<file path="config.mk">
export PLATFORM = ihp-sg13g2
export DESIGN_NAME = riscv_mc_controller
export DESIGN_NICKNAME = d
export VERILOG_FILES = /design/src/rtl/cpu_ctrl_pkg.sv /design/src/rtl/control_alu_decoder.sv /design/src/rtl/riscv_mc_controller.sv
export SDC_FILE = /design/constraint.sdc
export NUM_CORES = 1
export LEC_CHECK = 0
export ABC_AREA = 1
export BUFFER_PORTS_ARGS = -buffer_cell sg13g2_buf_1
export CORE_AREA = 22 22 85 88
export DETAILED_ROUTE_END_ITERATION = 7
export DIE_AREA = 0 0 107 110
export SYNTH_ARGS = -nofsm -noshare
export SYNTH_HDL_FRONTEND = slang
export SYNTH_SLANG_ARGS = --single-unit
</file>
<file path="constraint.sdc">
create_clock -name clk -period 0.8 [get_ports clk]
set_input_delay 0.04 -clock clk [delete_from_list [all_inputs] [get_ports clk]]
set_output_delay 0.04 -clock clk [all_outputs]
set_load 0.1 [all_outputs]
</file>
<file path="src/rtl/cpu_ctrl_pkg.sv">
// Shared encodings for the multicycle RV32I controller, its datapath and its checker.
package cpu_ctrl_pkg;

  typedef enum logic [3:0] {
    S0_FETCH    = 4'd0,
    S1_DECODE   = 4'd1,
    S2_MEMADR   = 4'd2,
    S3_MEMREAD  = 4'd3,
    S4_MEMWB    = 4'd4,
    S5_MEMWRITE = 4'd5,
    S6_EXECR    = 4'd6,
    S7_ALUWB    = 4'd7,
    S8_EXECI    = 4'd8,
    S9_JAL      = 4'd9,
    S10_BEQ     = 4'd10
  } state_t;

  localparam logic [6:0] OP_LW  = 7'b0000011;
  localparam logic [6:0] OP_SW  = 7'b0100011;
  localparam logic [6:0] OP_R   = 7'b0110011;
  localparam logic [6:0] OP_I   = 7'b0010011;
  localparam logic [6:0] OP_JAL = 7'b1101111;
  localparam logic [6:0] OP_BEQ = 7'b1100011;

  localparam logic [2:0] ALU_ADD = 3'b000;
  localparam logic [2:0] ALU_SUB = 3'b001;
  localparam logic [2:0] ALU_AND = 3'b010;
  localparam logic [2:0] ALU_OR  = 3'b011;
  localparam logic [2:0] ALU_SLT = 3'b101;

  localparam logic [1:0] ALUOP_ADD   = 2'b00;
  localparam logic [1:0] ALUOP_SUB   = 2'b01;
  localparam logic [1:0] ALUOP_FUNCT = 2'b10;

  localparam logic [1:0] RES_ALUOUT    = 2'b00;
  localparam logic [1:0] RES_DATA      = 2'b01;
  localparam logic [1:0] RES_ALURESULT = 2'b10;

  localparam logic [1:0] SRCA_PC    = 2'b00;
  localparam logic [1:0] SRCA_OLDPC = 2'b01;
  localparam logic [1:0] SRCA_RD1   = 2'b10;

  localparam logic [1:0] SRCB_RD2  = 2'b00;
  localparam logic [1:0] SRCB_IMM  = 2'b01;
  localparam logic [1:0] SRCB_FOUR = 2'b10;

  localparam logic [1:0] IMM_I = 2'b00;
  localparam logic [1:0] IMM_S = 2'b01;
  localparam logic [1:0] IMM_B = 2'b10;
  localparam logic [1:0] IMM_J = 2'b11;

endpackage

</file>
<file path="src/rtl/control_alu_decoder.sv">
// ALU operation decode from ALUOp and the instruction function fields.
module control_alu_decoder
  import cpu_ctrl_pkg::*;
(
  input  logic [1:0] alu_op,
  input  logic [2:0] funct3,
  input  logic       funct7b5,
  input  logic       op5,
  output logic [2:0] alu_control
);

  always_comb begin
    alu_control = ALU_ADD;
    case (alu_op)
      ALUOP_ADD: alu_control = ALU_ADD;
      ALUOP_SUB: alu_control = ALU_SUB;
      ALUOP_FUNCT: begin
        case (funct3)
          // op5 separates R-type sub from addi, whose imm[10] lands on funct7b5
          3'b000:  alu_control = (op5 & funct7b5) ? ALU_SUB : ALU_ADD;
          3'b010:  alu_control = ALU_SLT;
          3'b110:  alu_control = ALU_OR;
          3'b111:  alu_control = ALU_AND;
          default: alu_control = ALU_ADD;
        endcase
      end
      default: alu_control = ALU_ADD;
    endcase
  end

endmodule

</file>
<file path="src/rtl/riscv_mc_controller.sv">
// Multicycle RV32I control FSM with main, ALU and immediate decode.
//  state | meaning
//  S0    | fetch, IR load, PC+4
//  S1    | decode, branch/jump target precompute
//  S2    | memory address
//  S3    | memory read
//  S4    | load writeback
//  S5    | memory write
//  S6    | R-type execute
//  S7    | ALU writeback
//  S8    | I-ALU execute
//  S9    | jal
//  S10   | beq
module riscv_mc_controller
  import cpu_ctrl_pkg::*;
(
  input  logic       clk,
  input  logic       reset,
  input  logic [6:0] op,
  input  logic [2:0] funct3,
  input  logic       funct7b5,
  input  logic       zero,
  output logic [3:0] current_state,
  output logic       PCWrite,
  output logic       AdrSrc,
  output logic       MemWrite,
  output logic       IRWrite,
  output logic       RegWrite,
  output logic [1:0] ResultSrc,
  output logic [1:0] ALUSrcA,
  output logic [1:0] ALUSrcB,
  output logic [2:0] ALUControl,
  output logic [1:0] ImmSrc
);

  state_t     state, state_n;
  logic [1:0] alu_op;
  logic       pc_update, branch, ir_write_raw, mem_write_raw, reg_write_raw;

  always_ff @(posedge clk or negedge reset) begin
    if (!reset) state <= S0_FETCH;
    else        state <= state_n;
  end

  always_comb begin
    state_n = S0_FETCH;
    case (state)
      S0_FETCH: state_n = S1_DECODE;
      S1_DECODE: begin
        case (op)
          OP_LW, OP_SW: state_n = S2_MEMADR;
          OP_R:         state_n = S6_EXECR;
          OP_I:         state_n = S8_EXECI;
          OP_JAL:       state_n = S9_JAL;
          OP_BEQ:       state_n = S10_BEQ;
          default:      state_n = S0_FETCH;
        endcase
      end
      S2_MEMADR: begin
        if (op == OP_LW)      state_n = S3_MEMREAD;
        else if (op == OP_SW) state_n = S5_MEMWRITE;
        else                  state_n = S0_FETCH;
      end
      S3_MEMREAD:  state_n = S4_MEMWB;
      S6_EXECR:    state_n = S7_ALUWB;
      S8_EXECI:    state_n = S7_ALUWB;
      S9_JAL:      state_n = S7_ALUWB;
      default:     state_n = S0_FETCH;
    endcase
  end

  always_comb begin
    pc_update     = 1'b0;
    branch        = 1'b0;
    ir_write_raw  = 1'b0;
    mem_write_raw = 1'b0;
    reg_write_raw = 1'b0;
    AdrSrc        = 1'b0;
    ResultSrc     = RES_ALUOUT;
    ALUSrcA       = SRCA_PC;
    ALUSrcB       = SRCB_RD2;
    alu_op        = ALUOP_ADD;
    case (state)
      S0_FETCH: begin
        ir_write_raw = 1'b1;
        pc_update    = 1'b1;
        ALUSrcB      = SRCB_FOUR;
        ResultSrc    = RES_ALURESULT;
      end
      S1_DECODE: begin
        ALUSrcA = SRCA_OLDPC;
        ALUSrcB = SRCB_IMM;
      end
      S2_MEMADR: begin
        ALUSrcA = SRCA_RD1;
        ALUSrcB = SRCB_IMM;
      end
      S3_MEMREAD: AdrSrc = 1'b1;
      S4_MEMWB: begin
        ResultSrc     = RES_DATA;
        reg_write_raw = 1'b1;
      end
      S5_MEMWRITE: begin
        AdrSrc        = 1'b1;
        mem_write_raw = 1'b1;
      end
      S6_EXECR: begin
        ALUSrcA = SRCA_RD1;
        alu_op  = ALUOP_FUNCT;
      end
      S7_ALUWB: reg_write_raw = 1'b1;
      S8_EXECI: begin
        ALUSrcA = SRCA_RD1;
        ALUSrcB = SRCB_IMM;
        alu_op  = ALUOP_FUNCT;
      end
      S9_JAL: begin
        ALUSrcA   = SRCA_OLDPC;
        ALUSrcB   = SRCB_FOUR;
        pc_update = 1'b1;
      end
      S10_BEQ: begin
        ALUSrcA = SRCA_RD1;
        alu_op  = ALUOP_SUB;
        branch  = 1'b1;
      end
      default: ;
    endcase
  end

  // Enables are gated by reset so they drop with it, not at the next edge.
  assign PCWrite  = reset & ((branch & zero) | pc_update);
  assign IRWrite  = reset & ir_write_raw;
  assign MemWrite = reset & mem_write_raw;
  assign RegWrite = reset & reg_write_raw;

  assign current_state = state;

  always_comb begin
    case (op)
      OP_LW, OP_I: ImmSrc = IMM_I;
      OP_SW:       ImmSrc = IMM_S;
      OP_BEQ:      ImmSrc = IMM_B;
      OP_JAL:      ImmSrc = IMM_J;
      default:     ImmSrc = IMM_I;
    endcase
  end

  control_alu_decoder u_alu_dec (
    .alu_op      (alu_op),
    .funct3      (funct3),
    .funct7b5    (funct7b5),
    .op5         (op[5]),
    .alu_control (ALUControl)
  );

endmodule

</file>
== After elaboration in Yosys (flattened, before gate mapping) ==
Cells that the tools add are included.
Operators by class
  multiplexer cells: 18
  bitwise logic cells: 7
  eq/ne operators: 21
  reduce and logical (&&, ||, !) cells: 11
Operators with widths (count)
  $pmux 4 s5: 2
  $eq 4x3->1 const B: 4
  $pmux 2 s2: 4
  $eq 7x6->1 const B: 2
  $eq 7x7->1 const B: 2
  $eq 4x4->1 const B: 3
  $pmux 3 s4: 1
  $reduce_or 2->1: 6
  $eq 4x2->1 const B: 2
  $eq 7x2->1 const B: 1
  $eq 7x5->1 const B: 1
  $mux 1: 7
  $and 1x1->1: 6
  $eq 3x3->1 const B: 2
  $mux 3: 2
  $pmux 2 s3: 1
  $pmux 3 s2: 1
  $reduce_or 3->1: 2
  $eq 4x1->1 const B: 1
  $logic_not 4->1: 1
  $reduce_or 4->1: 1
  $eq 3x2->1 const B: 1
  $logic_not 3->1: 1
  $eq 2x1->1 const B: 1
  other kinds (2): 2
Word-level totals
  output and inout port bits: 20
  bits in registers: 4

== Logic depth before layout (Yosys ltp) ==
Gate-level depths: netlist of the first run.
  depth after elaboration: 5
  gate-level depth with buffers: 7
  depth with buffers taken out: 7

== By module ==
A second synthesis of the first run with hierarchy kept.
Unflattened totals
  cells, all modules: 90
  area, all modules: 910.8 um^2
By module, submodules not included
  riscv_mc_controller: instances 1, seq. area each 196.0 um^2, cells an instance 78, area each 809.2 um^2
  control_alu_decoder: instances 1, seq. area each 0.0 um^2, cells an instance 12, area each 101.6 um^2

== Worst setup path after synthesis of the first run ==
OpenSTA, ideal clock, no wires.
  path type: reg-to-output
  start: reg state[2], in the netlist current_state[2]
  end: out RegWrite
  cell stages (with the launch flop): 5
  setup slack: -1242 ps
  arrival time: 2002 ps
  required time: 760 ps
  cells stage by stage: dfrbpq_1 -> inv_2 -> nor2_1 -> inv_1 -> nor4_1
On the way
  longest elaborated chain between the ends: 4
  elaborated cells between the ends (all ways): 5
Ends and longest elaborated chain
  from (decl): RTL line riscv_mc_controller.sv:36  | state_t state, state_n;
  from (signal assigned): RTL line riscv_mc_controller.sv:42  | else state <= state_n;
  $eq 4x3->1: RTL line riscv_mc_controller.sv:83  | case (state)
  $reduce_or 2->1 (no line) (*)
  $mux 1 (*): RTL line riscv_mc_controller.sv:83
  $and 1x1->1 (*): RTL line riscv_mc_controller.sv:135  | assign RegWrite = reset & reg_write_raw;
  to (decl): RTL line riscv_mc_controller.sv:28  | output logic RegWrite,
Mark *: on every way between the ends. The rest lies on a longest branch, timed or not.

== Worst setup path after layout of the first run ==
  start: reg state[1], in the netlist current_state[1]
  end: out ALUControl[0]
On the way
  longest elaborated chain between the ends: 5
  elaborated cells between the ends (all ways): 8
Ends and longest elaborated chain
  $eq 4x4->1 / $eq 4x3->1 (equally long branches): RTL line riscv_mc_controller.sv:83
  $reduce_or 2->1 (no line)
  $pmux 2 s2 (*): RTL line riscv_mc_controller.sv:83
  $eq 2x2->1 / $eq 2x1->1 (equally long branches): RTL line control_alu_decoder.sv:14  | case (alu_op)
  $pmux 3 s2 (*): RTL line control_alu_decoder.sv:14
  to (decl): RTL line riscv_mc_controller.sv:32  | output logic [2:0] ALUControl,
Marks and branches as above.

==> metrics.yaml, run 1 <==
status: "finished with violations"
violations: "negative setup slack"
register_area_um2: 203
vias_per_cell: 4.90
die-area_mm2: 0.0118
worst_ep_required_time_ps: 760
diodes: 0
final_antenna_net_count: 0
num_vias: 759
critPathKind: "reg2out"
numCtsBuffers: 3
finClkSkew_ps: 3.26
pwr-share-clk_pct: 5.6
area_growth_syn_to_layout_pct: 117
drt_iter0_markers: 64
layout-drive-gt1-share_pct: 45.8
clockBufferDepth: 2
grt_usage_pct: 4.01
synth_top_area_share_pct: 22.9
timing.final.hold_violations: 0
synth_area_leaders: "dfrbpq_1, nor2_1, nand2_1"
leakagePower_uw: 0.154
swShare_pct: 49.4
antenna_found_initial: 0
vdd_drop_max_mv: 9.90
drv_fanout: 0
power.internal_uw: 1160
gp_congestion: 0.531
dr.pass1.iters: 4
cts_tree: "built"
grt_pass1_wl_mm: 5.05
multiInputGateArea_um2: 637
cts_hold_buf: 0
syn_nets: 98
metal3_length_mm: 1.42
clk_latency_ps: 140
worstMarginPinSlew_ps: 149
rsz0062_at_grt: "true"
numClockSinks: 4
layout.nets: 171
synth_cells: 84
path_max_fanout: 4
hpwl_mm: 2.34
die_w_um: 107
yosysWarnings: 1
yosysSeqAreaShare_pct: 22.9
fmax_mhz: 1030
switchingPower_uw: 1130
netlist_area_um2: 855
maxCapViolCount: 0
n_fill_cell: 269
grt_pass1_vias: 840
ys_seq_elements: 4
tapCellCount: 0
io_pins: 34
yosys.area.top_type: "dfrbpq_1"
cp.arrival_ps: 930
final_common_cell: "buf_1"
dr_wl_metal4_um: 95
die_h_um: 110
start_kind: "register"
cts.htree.levels: 1
max-slew-margin-rel_pct: 94.1
num_rows: 17
drt_drc_violations_left: 0
worstSetupEndpointType: "primary output"
overflow: 0
post_drt_wl_per_cell_um: 19.9
largest_register_ffs: 4
layout_common_cells: "buf_1, buf_8, nor2_2"
period_minus_slack_ps: 971
grt_max_degree: 6
io_buffers: 33
cts.reportedPaths.clkPinSlew_ps: 30
clockRootBuffer: "buf_2"
hold_ws_ps: 150
drv_slew: 0
netlist-cell-type-count: 17
wirelength_mm: 3.09
setup_ws_ps: -171
syn_area_per_cell_um2: 10.2
post-route-period-util_pct: 121
start_util_pct: 21.1
final_area_mm2: 0.00186
setup_viol: 18
p_per_area_mw_per_mm2: 1230
placed_cell_area_mm2: 0.00158
metal2Wirelength_mm: 1.57
coreArea_mm2: 0.00404
combPwrFrac_pct: 79.0
power_uw: 2290
seqPwrFrac_pct: 15.4
hold_path.class: "in2reg"
cell usage after synthesis, drive strengths merged:
library cell   n
nand3          9
inv           16
a21oi          4
nand2         18
a21o           1
dfrbpq         4
nor2b          1
nand2b         2
nor3           3
nor2          22
nor4           1
o21ai          3
worst max-delay path, cell delays in order, from the launching register on:
cell      delay, ps
dfrbpq_2        200
inv_2            30
nor2_2           80
nand2_2          70
nand2_2          50
nand2_2          60
o21ai_1         140
buf_8           150
through the flow:
| stage | std cells | utilization, % | worst slack [ps] | setup TNS, ps |
|---|---|---|---|---|
| floorplan | 84 | - | -676 | -5640 |
| global placement | 134 | 39.1 | -38.0 | -120 |
| detailed placement | 134 | 39.1 | -56.5 | -211 |
| CTS | 154 | 45.5 | -184 | -1800 |
| global route | 155 | 46.0 | -258 | -3420 |
| finish | 155 | 46.0 | -171 | -1950 |
power groups by stage:
stage	Clock, uW	Sequential, uW	Combinational, uW
after floorplan	0	465	818
after global placement	0	355	1470
after detailed placement	0	355	1470
after CTS	133	351	1790
after global routing	155	360	1900
final	128	353	1810
final timing paths:
check                                           start                          to  slack [ps]  cells after the start
setup reg to reg           current_state[3]$_DFF_PN0_  current_state[1]$_DFF_PN0_        -170                      8
setup / recovery           current_state[1]$_DFF_PN0_               ALUControl[0]        -170                      7
max in group asynchronous                       reset  current_state[0]$_DFF_PN0_         570                      2
min in group asynchronous                       reset  current_state[3]$_DFF_PN0_         210                      2
hold reg to reg            current_state[0]$_DFF_PN0_  current_state[2]$_DFF_PN0_         510                      4
hold / removal                                  op[5]  current_state[2]$_DFF_PN0_         150                      3
layout make-up:
cell class | instances | share of cell area [%]
Timing Repair Buffer | 68 | 47.4
Multi-Input combinational cell | 64 | 34.3
Sequential cell | 4 | 10.9
Inverter | 16 | 5.96
Clock buffer | 3 | 1.46
metal layers:
layer / share of wire [%] / global-route usage [%] / vias to the layer above
Metal4: 3.1 / 0.204 / 0
Metal1: - / - / 411
Metal5: 0 / 0 / -
Metal3: 46 / 6.27 / 18
Metal2: 51 / 9.97 / 330
cells by family (layout without fill, tap and decap cells):
logic type      Yosys count  after routing  share of synthesized area, %
buf+inv                  16             87                          10.8
compound gates            8              8                          9.55
flops                     4              4                          22.9
simple gates             56             56                          56.7
timing repair:
item | CTS | global route
resized for setup | 17 | 2
endpoints found under the hold margin | 0 | 0
setup buffers | 18 | 1
endpoints found under the setup margin | 17 | 19
pin swaps | 11 | 2
Power figures use the tool's default switching activity.
==> run 2: changes to the inputs <==
ABC_AREA = not set   (was 1)
==> metrics.yaml, run 2 <==
dr.pass1.iters: 4  # unchanged
max_stage_delay_ps: 220  # +20 ps
wirelength_mm: 3.66  # +19%
clockBufferDepth: 2  # unchanged
ys_seq_elements: 4  # unchanged
coreArea_mm2: 0.00404  # unchanged
violations: "negative setup slack"
dp_cells: 144  # +7.5%
drt_drc_violations_left: 0  # unchanged
antenna_found_initial: 0  # unchanged
worstMarginPinSlew_ps: 215  # +65.6 ps
status: "finished with violations"
post-route-period-util_pct: 122  # +0.71 points
diodes: 0  # unchanged
hp-start: "op[5]"
final_antenna_net_count: 0  # unchanged
area_growth_syn_to_layout_pct: 104
slowest_stage: "dfrbpq_2"
vias_per_cell: 5.60  # +14%
dr_wl_metal4_um: 126  # +33%
layout_common_cells: "buf_1, buf_8, buf_2, nor2_1"
stdcell_count: 157  # +1.3%
dp_slack_ps: -51.8  # +4.68 ps
start_kind: "register"
layout.nets: 173  # +1.2%
num_vias: 879  # +16%
setup_viol: 17  # -1
critPathKind: "reg2out"
drt_iter0_markers: 63  # -1.6%
io_pins: 34  # unchanged
period_minus_slack_ps: 977  # +5.66 ps
power_uw: 2140  # -6.4%
syn_nets: 103  # +5.1%
worst_ep_required_time_ps: 760  # about the same
timing.critical_path.mode_cell: "buf_8"
clk_latency_ps: 150  # about the same
drv_slew: 0  # unchanged
numCtsBuffers: 3  # unchanged
grt_max_degree: 8  # +2
holdPathStages: 3  # unchanged
yosysSeqAreaShare_pct: 19.3  # -3.6 points
synth_ff_type: "dfrbpq_1"
leakagePower_uw: 0.145  # -5.6%
synth_top_area_share_pct: 19.3  # -3.6 points
io_buffers: 33  # unchanged
fmax_mhz: 1020  # -0.58%
crit_start: "current_state[1]$_DFF_PN0_"
synthTopCellsByCount: "nor2_1, a21oi_1, nand2b_1, nor3_1"
syn_area_per_cell_um2: 11.4  # +12%
rsz0062_at_grt: "true"
placed_cell_area_mm2: 0.00181  # +14%
netlist_area_mm2: 0.00101  # +19%
largest_register_ffs: 4  # unchanged
crit_buf_inv: 2  # unchanged
tapCellCount: 0  # unchanged
hpwl_mm: 2.90  # +24%
hold_path.class: "in2reg"
numClockSinks: 4  # unchanged
synth_area_leaders: "dfrbpq_1, nor2_1, a21oi_1"
grt_pass1_wl_mm: 5.46  # +8.1%
post_drt_wl_per_cell_um: 23.3  # +17%
cts.htree.levels: 1  # unchanged
netlist-cell-type-count: 24  # +7
cp.arrival_ps: 940  # about the same
drv_fanout: 0  # unchanged
grt_usage_pct: 4.32  # +0.31 points
path_max_fanout: 6  # +2
grt_pass1_vias: 841  # +0.12%
crit_family: "buffers and inverters"
n_fill_cell: 244  # -9.3%
gp_congestion: 0.494  # -7.0%
max-slew-margin-rel_pct: 91.4  # -2.6 points
setup_ws_ps: -177  # -5.66 ps
num_rows: 17  # unchanged
path_depth: 4  # -3
metal3_length_mm: 1.31  # -7.6%
final_area_mm2: 0.00206  # +11%
crit_chain: "buf_8 -> nand2b_2 -> a221oi_1 -> buf_8"
die_w_um: 107  # unchanged
reg2reg_slack_ps: -70  # +100 ps
yosys.area.top_type: "dfrbpq_1"
final_common_cell: "buf_1"
cts.reportedPaths.clkPinSlew_ps: 30  # about the same
maxCapViolCount: 0  # unchanged
clockRootBuffer: "buf_2"
die-area_mm2: 0.0118  # unchanged
p_per_area_mw_per_mm2: 1040  # -16%
layout-drive-gt1-share_pct: 50.3  # +4.5 points
r2r_start: "current_state[2]$_DFF_PN0_"
yosysWarnings: 1  # unchanged
synth_cells: 89  # +6.0%
cts_hold_buf: 0  # unchanged
finClkSkew_ps: 3.53  # +0.268 ps
metal2Wirelength_mm: 2.22  # +42%
start_util_pct: 25.1  # +4.0 points
vdd_drop_max_mv: 10.8  # +9.1%
rr_worst_depth: 5  # -3
yosysMostFrequentCell: "nor2_1"
cts_tree: "built"
worstSetupEndpointType: "primary output"
timing.final.hold_violations: 0  # unchanged
die_h_um: 110  # unchanged
overflow: 0  # unchanged
## run 2: cell count changes after synthesis, sizes merged, moves of 2 or more
cell / before / now
nand2: 18 / 4
inv: 16 / 6
nor2: 22 / 12
and2: 0 / 6
buf: 0 / 6
nand3: 9 / 3
nand2b: 2 / 7
a21oi: 4 / 8
nor2b: 1 / 5
nor3: 3 / 7
nand3b: 0 / 3
nor4: 1 / 4
o21ai: 3 / 6
a221oi: 0 / 2
## run 2: per-stage QoR
stage	hold slack (ps)	util (%)	setup TNS (ps)
2_1_floorplan	137	-	-6240
3_3_place_gp	314	44.7	-57.1
3_5_place_dp	345	44.7	-155
4_1_cts	193	47.6	-1890
5_1_grt	208	51.1	-3020
6_report	197	51.1	-1850
## run 2: cells by family after synthesis
group	synth area share, %
AO/OA/AOI/OAI	16.5
flip-flops	19.3
AND/OR/NAND/NOR	50.3
buffers and inverters	12.5
XOR/XNOR	1.43
## run 2: where the power goes
group / total (uW) / switching (uW) / internal, uW
combinational: 1650 / 998 / 648
sequential: 360 / 39.6 / 321
clock: 135 / 61.1 / 73.3
## run 2: layout make-up
class	instances	area [um^2]	share of cell area, %
Sequential cell	4	203	9.84
Clock buffer	3	27.2	1.32
Inverter	6	34.5	1.67
Multi-Input combinational cell	73	844	40.9
Timing Repair Buffer	71	956	46.3
## run 2: timing repair
item | 4_1_cts | 5_1_grt
pin swaps | 4 | 4
gates resized for setup | 10 | 22
setup endpoints to repair | 15 | 20
setup buffers | 8 | 2
## run 2: worst paths after layout
path,endpoint
worst max register to register,current_state[1]$_DFF_PN0_
worst min-delay path,current_state[1]$_DFF_PN0_
worst max-delay path,PCWrite
max in group asynchronous,current_state[3]$_DFF_PN0_
worst min register to register,current_state[0]$_DFF_PN0_
min in group asynchronous,current_state[2]$_DFF_PN0_
## run 2: layer usage
metal   GRT usage [%]  share of wire [%]
Metal2           12.7                 61
Metal3           5.29                 36
Metal4          0.163                3.4
Metal5              0                  0
## run 2: worst register-to-register path: stages (launching register included)
cell	delay [ps]
dfrbpq_2	210
buf_2	120
nor4_2	130
nor2b_2	130
o21ai_1	50
o21ai_1	100
==> run 3: changes to the inputs <==
MAX_ROUTING_LAYER = Metal4   (was not set)
==> metrics.yaml, run 3 (same netlist as run 2, synthesis figures left out) <==
status: "finished with violations"
violations: "negative setup slack"
pwr-share-clk_pct: 6.3  # about the same
fmax_mhz: 1020  # -0.10%
r2r_start: "current_state[2]$_DFF_PN0_"
hpwl_mm: 2.90  # unchanged
drv_fanout: 0  # unchanged
final_antenna_net_count: 0  # unchanged
r2r_end: "current_state[1]$_DFF_PN0_"
post-route-period-util_pct: 122  # +0.13 points
largest_register_ffs: 4  # unchanged
drv_slew: 0  # unchanged
die_w_um: 107  # unchanged
cp.arrival_ps: 940  # about the same
p_per_area_mw_per_mm2: 1040  # about the same
final_common_cell: "buf_1"
maxCapViolCount: 0  # unchanged
switchingPower_uw: 1100  # about the same
layout.nets: 173  # unchanged
grt_usage_pct: 6.00  # +1.7 points
layout-drive-gt1-share_pct: 50.3  # unchanged
gp_congestion: 0.612  # +24%
max-slew-margin-rel_pct: 91.4  # unchanged
worst_ep_required_time_ps: 760  # about the same
rsz0062_at_grt: "true"
dp_slack_ps: -51.8  # unchanged
setup_viol: 17  # unchanged
swShare_pct: 51.3  # about the same
finClkSkew_ps: 2.69  # -0.842 ps
rr_worst_depth: 5  # unchanged
post_drt_wl_per_cell_um: 23.2  # -0.55%
overflow: 0  # unchanged
path_max_fanout: 6  # unchanged
dr.pass1.iters: 4  # unchanged
num_vias: 880  # +0.11%
tapCellCount: 0  # unchanged
cts_tree: "built"
cts_hold_buf: 0  # unchanged
n_fill_cell: 244  # unchanged
clockBufferDepth: 2  # unchanged
io_pins: 34  # unchanged
num_rows: 17  # unchanged
vias_per_cell: 5.61  # +0.11%
power_uw: 2140  # about the same
coreArea_mm2: 0.00404  # unchanged
grt_max_degree: 8  # unchanged
vdd_drop_max_mv: 10.8  # -0.15%
die_h_um: 110  # unchanged
timing.final.hold_violations: 0  # unchanged
crit_start: "current_state[1]$_DFF_PN0_"
numCtsBuffers: 3  # unchanged
crit_path_end: "PCWrite"
worstSetupEndpointType: "primary output"
wirelength_mm: 3.64  # -0.55%
cts.htree.levels: 1  # unchanged
diodes: 0  # unchanged
io_buffers: 33  # unchanged
power.internal_uw: 1040  # about the same
layout_common_cells: "buf_1, buf_8, buf_2, nor2_1"
clockRootBuffer: "buf_2"
grt_pass1_wl_mm: 5.46  # +0.13%
critPathKind: "reg2out"
numClockSinks: 4  # unchanged
start_kind: "register"
leakagePower_uw: 0.145  # unchanged
area_growth_syn_to_layout_pct: 104  # unchanged
reg2reg_slack_ps: -70  # about the same
antenna_found_initial: 0  # unchanged
drt_drc_violations_left: 0  # unchanged
die-area_mm2: 0.0118  # unchanged
drt_iter0_markers: 70  # +11%
seqPwrFrac_pct: 16.8  # about the same
clk_latency_ps: 150  # about the same
grt_pass1_vias: 849  # +0.95%
setup_ws_ps: -178  # -1.02 ps
combPwrFrac_pct: 76.9  # about the same
worstMarginPinSlew_ps: 215  # -0.000238 ps
cts.reportedPaths.clkPinSlew_ps: 30  # about the same
hold_path.class: "in2reg"
start_util_pct: 25.1  # unchanged
period_minus_slack_ps: 978  # +1.02 ps
[run 3: worst max-delay path, stage by stage, from the launching register on]
cell and delay [ps]:
dfrbpq_2 220, buf_8 90, nand2b_2 120, a221oi_1 200, buf_8 160
[run 3: layer usage]
layer	global-route usage, %	wire length (um)	up-vias
Metal1	-	-	444
Metal2	12.7	2200	403
Metal3	5.29	1300	33
Metal4	0.163	141	0
Metal5	-	0	-
[run 3: final cells by class]
type                    count  area [um^2]  area share (%)
flip-flops and latches      4          203            9.84
multi-input cells          73          844            40.9
clock buffers               3         27.2            1.32
inverters                   6         34.5            1.67
repair buffers             71          956            46.3
[run 3: worst min path at each step]
stage / from / endpoint / slack (ps) / cells past startpoint
after floorplan: reset / current_state[0]$_DFF_PN0_ / 140 / 0
after global placement: op[6] / current_state[1]$_DFF_PN0_ / 310 / 4
after detailed placement: op[6] / current_state[1]$_DFF_PN0_ / 340 / 4
after CTS: op[6] / current_state[1]$_DFF_PN0_ / 190 / 4
after global routing: op[6] / current_state[1]$_DFF_PN0_ / 210 / 4
final: op[5] / current_state[1]$_DFF_PN0_ / 190 / 3
[run 3: power by group through the flow]
stage                     Clock (uW)  Combinational, uW  Sequential, uW
final                            134               1650             361
after global routing             154               1730             363
after CTS                        136               1580             356
after detailed placement           0               1510             371
after global placement             0               1490             370
after floorplan                    0                851             464
[run 3: per-stage QoR]
| stage | std cells | setup TNS [ps] | util (%) | hold slack (ps) | instance area [um^2] |
|---|---|---|---|---|---|
| 4_1_cts | 155 | -1890 | 47.6 | 193 | 1920 |
| 3_3_place_gp | 144 | -57.1 | 44.7 | 314 | 1810 |
| 6_report | 157 | -1840 | 51.1 | 195 | 2060 |
| 3_5_place_dp | 144 | -155 | 44.7 | 345 | 1810 |
| 2_1_floorplan | 89 | -6240 | - | 137 | 1170 |
| 5_1_grt | 157 | -3020 | 51.1 | 208 | 2060 |
[run 3: repair_timing]
action / in CTS / in global routing
pin swaps: 4 / 4
endpoints found under the setup margin: 15 / 20
gates resized for setup: 10 / 22
setup buffers: 8 / 2
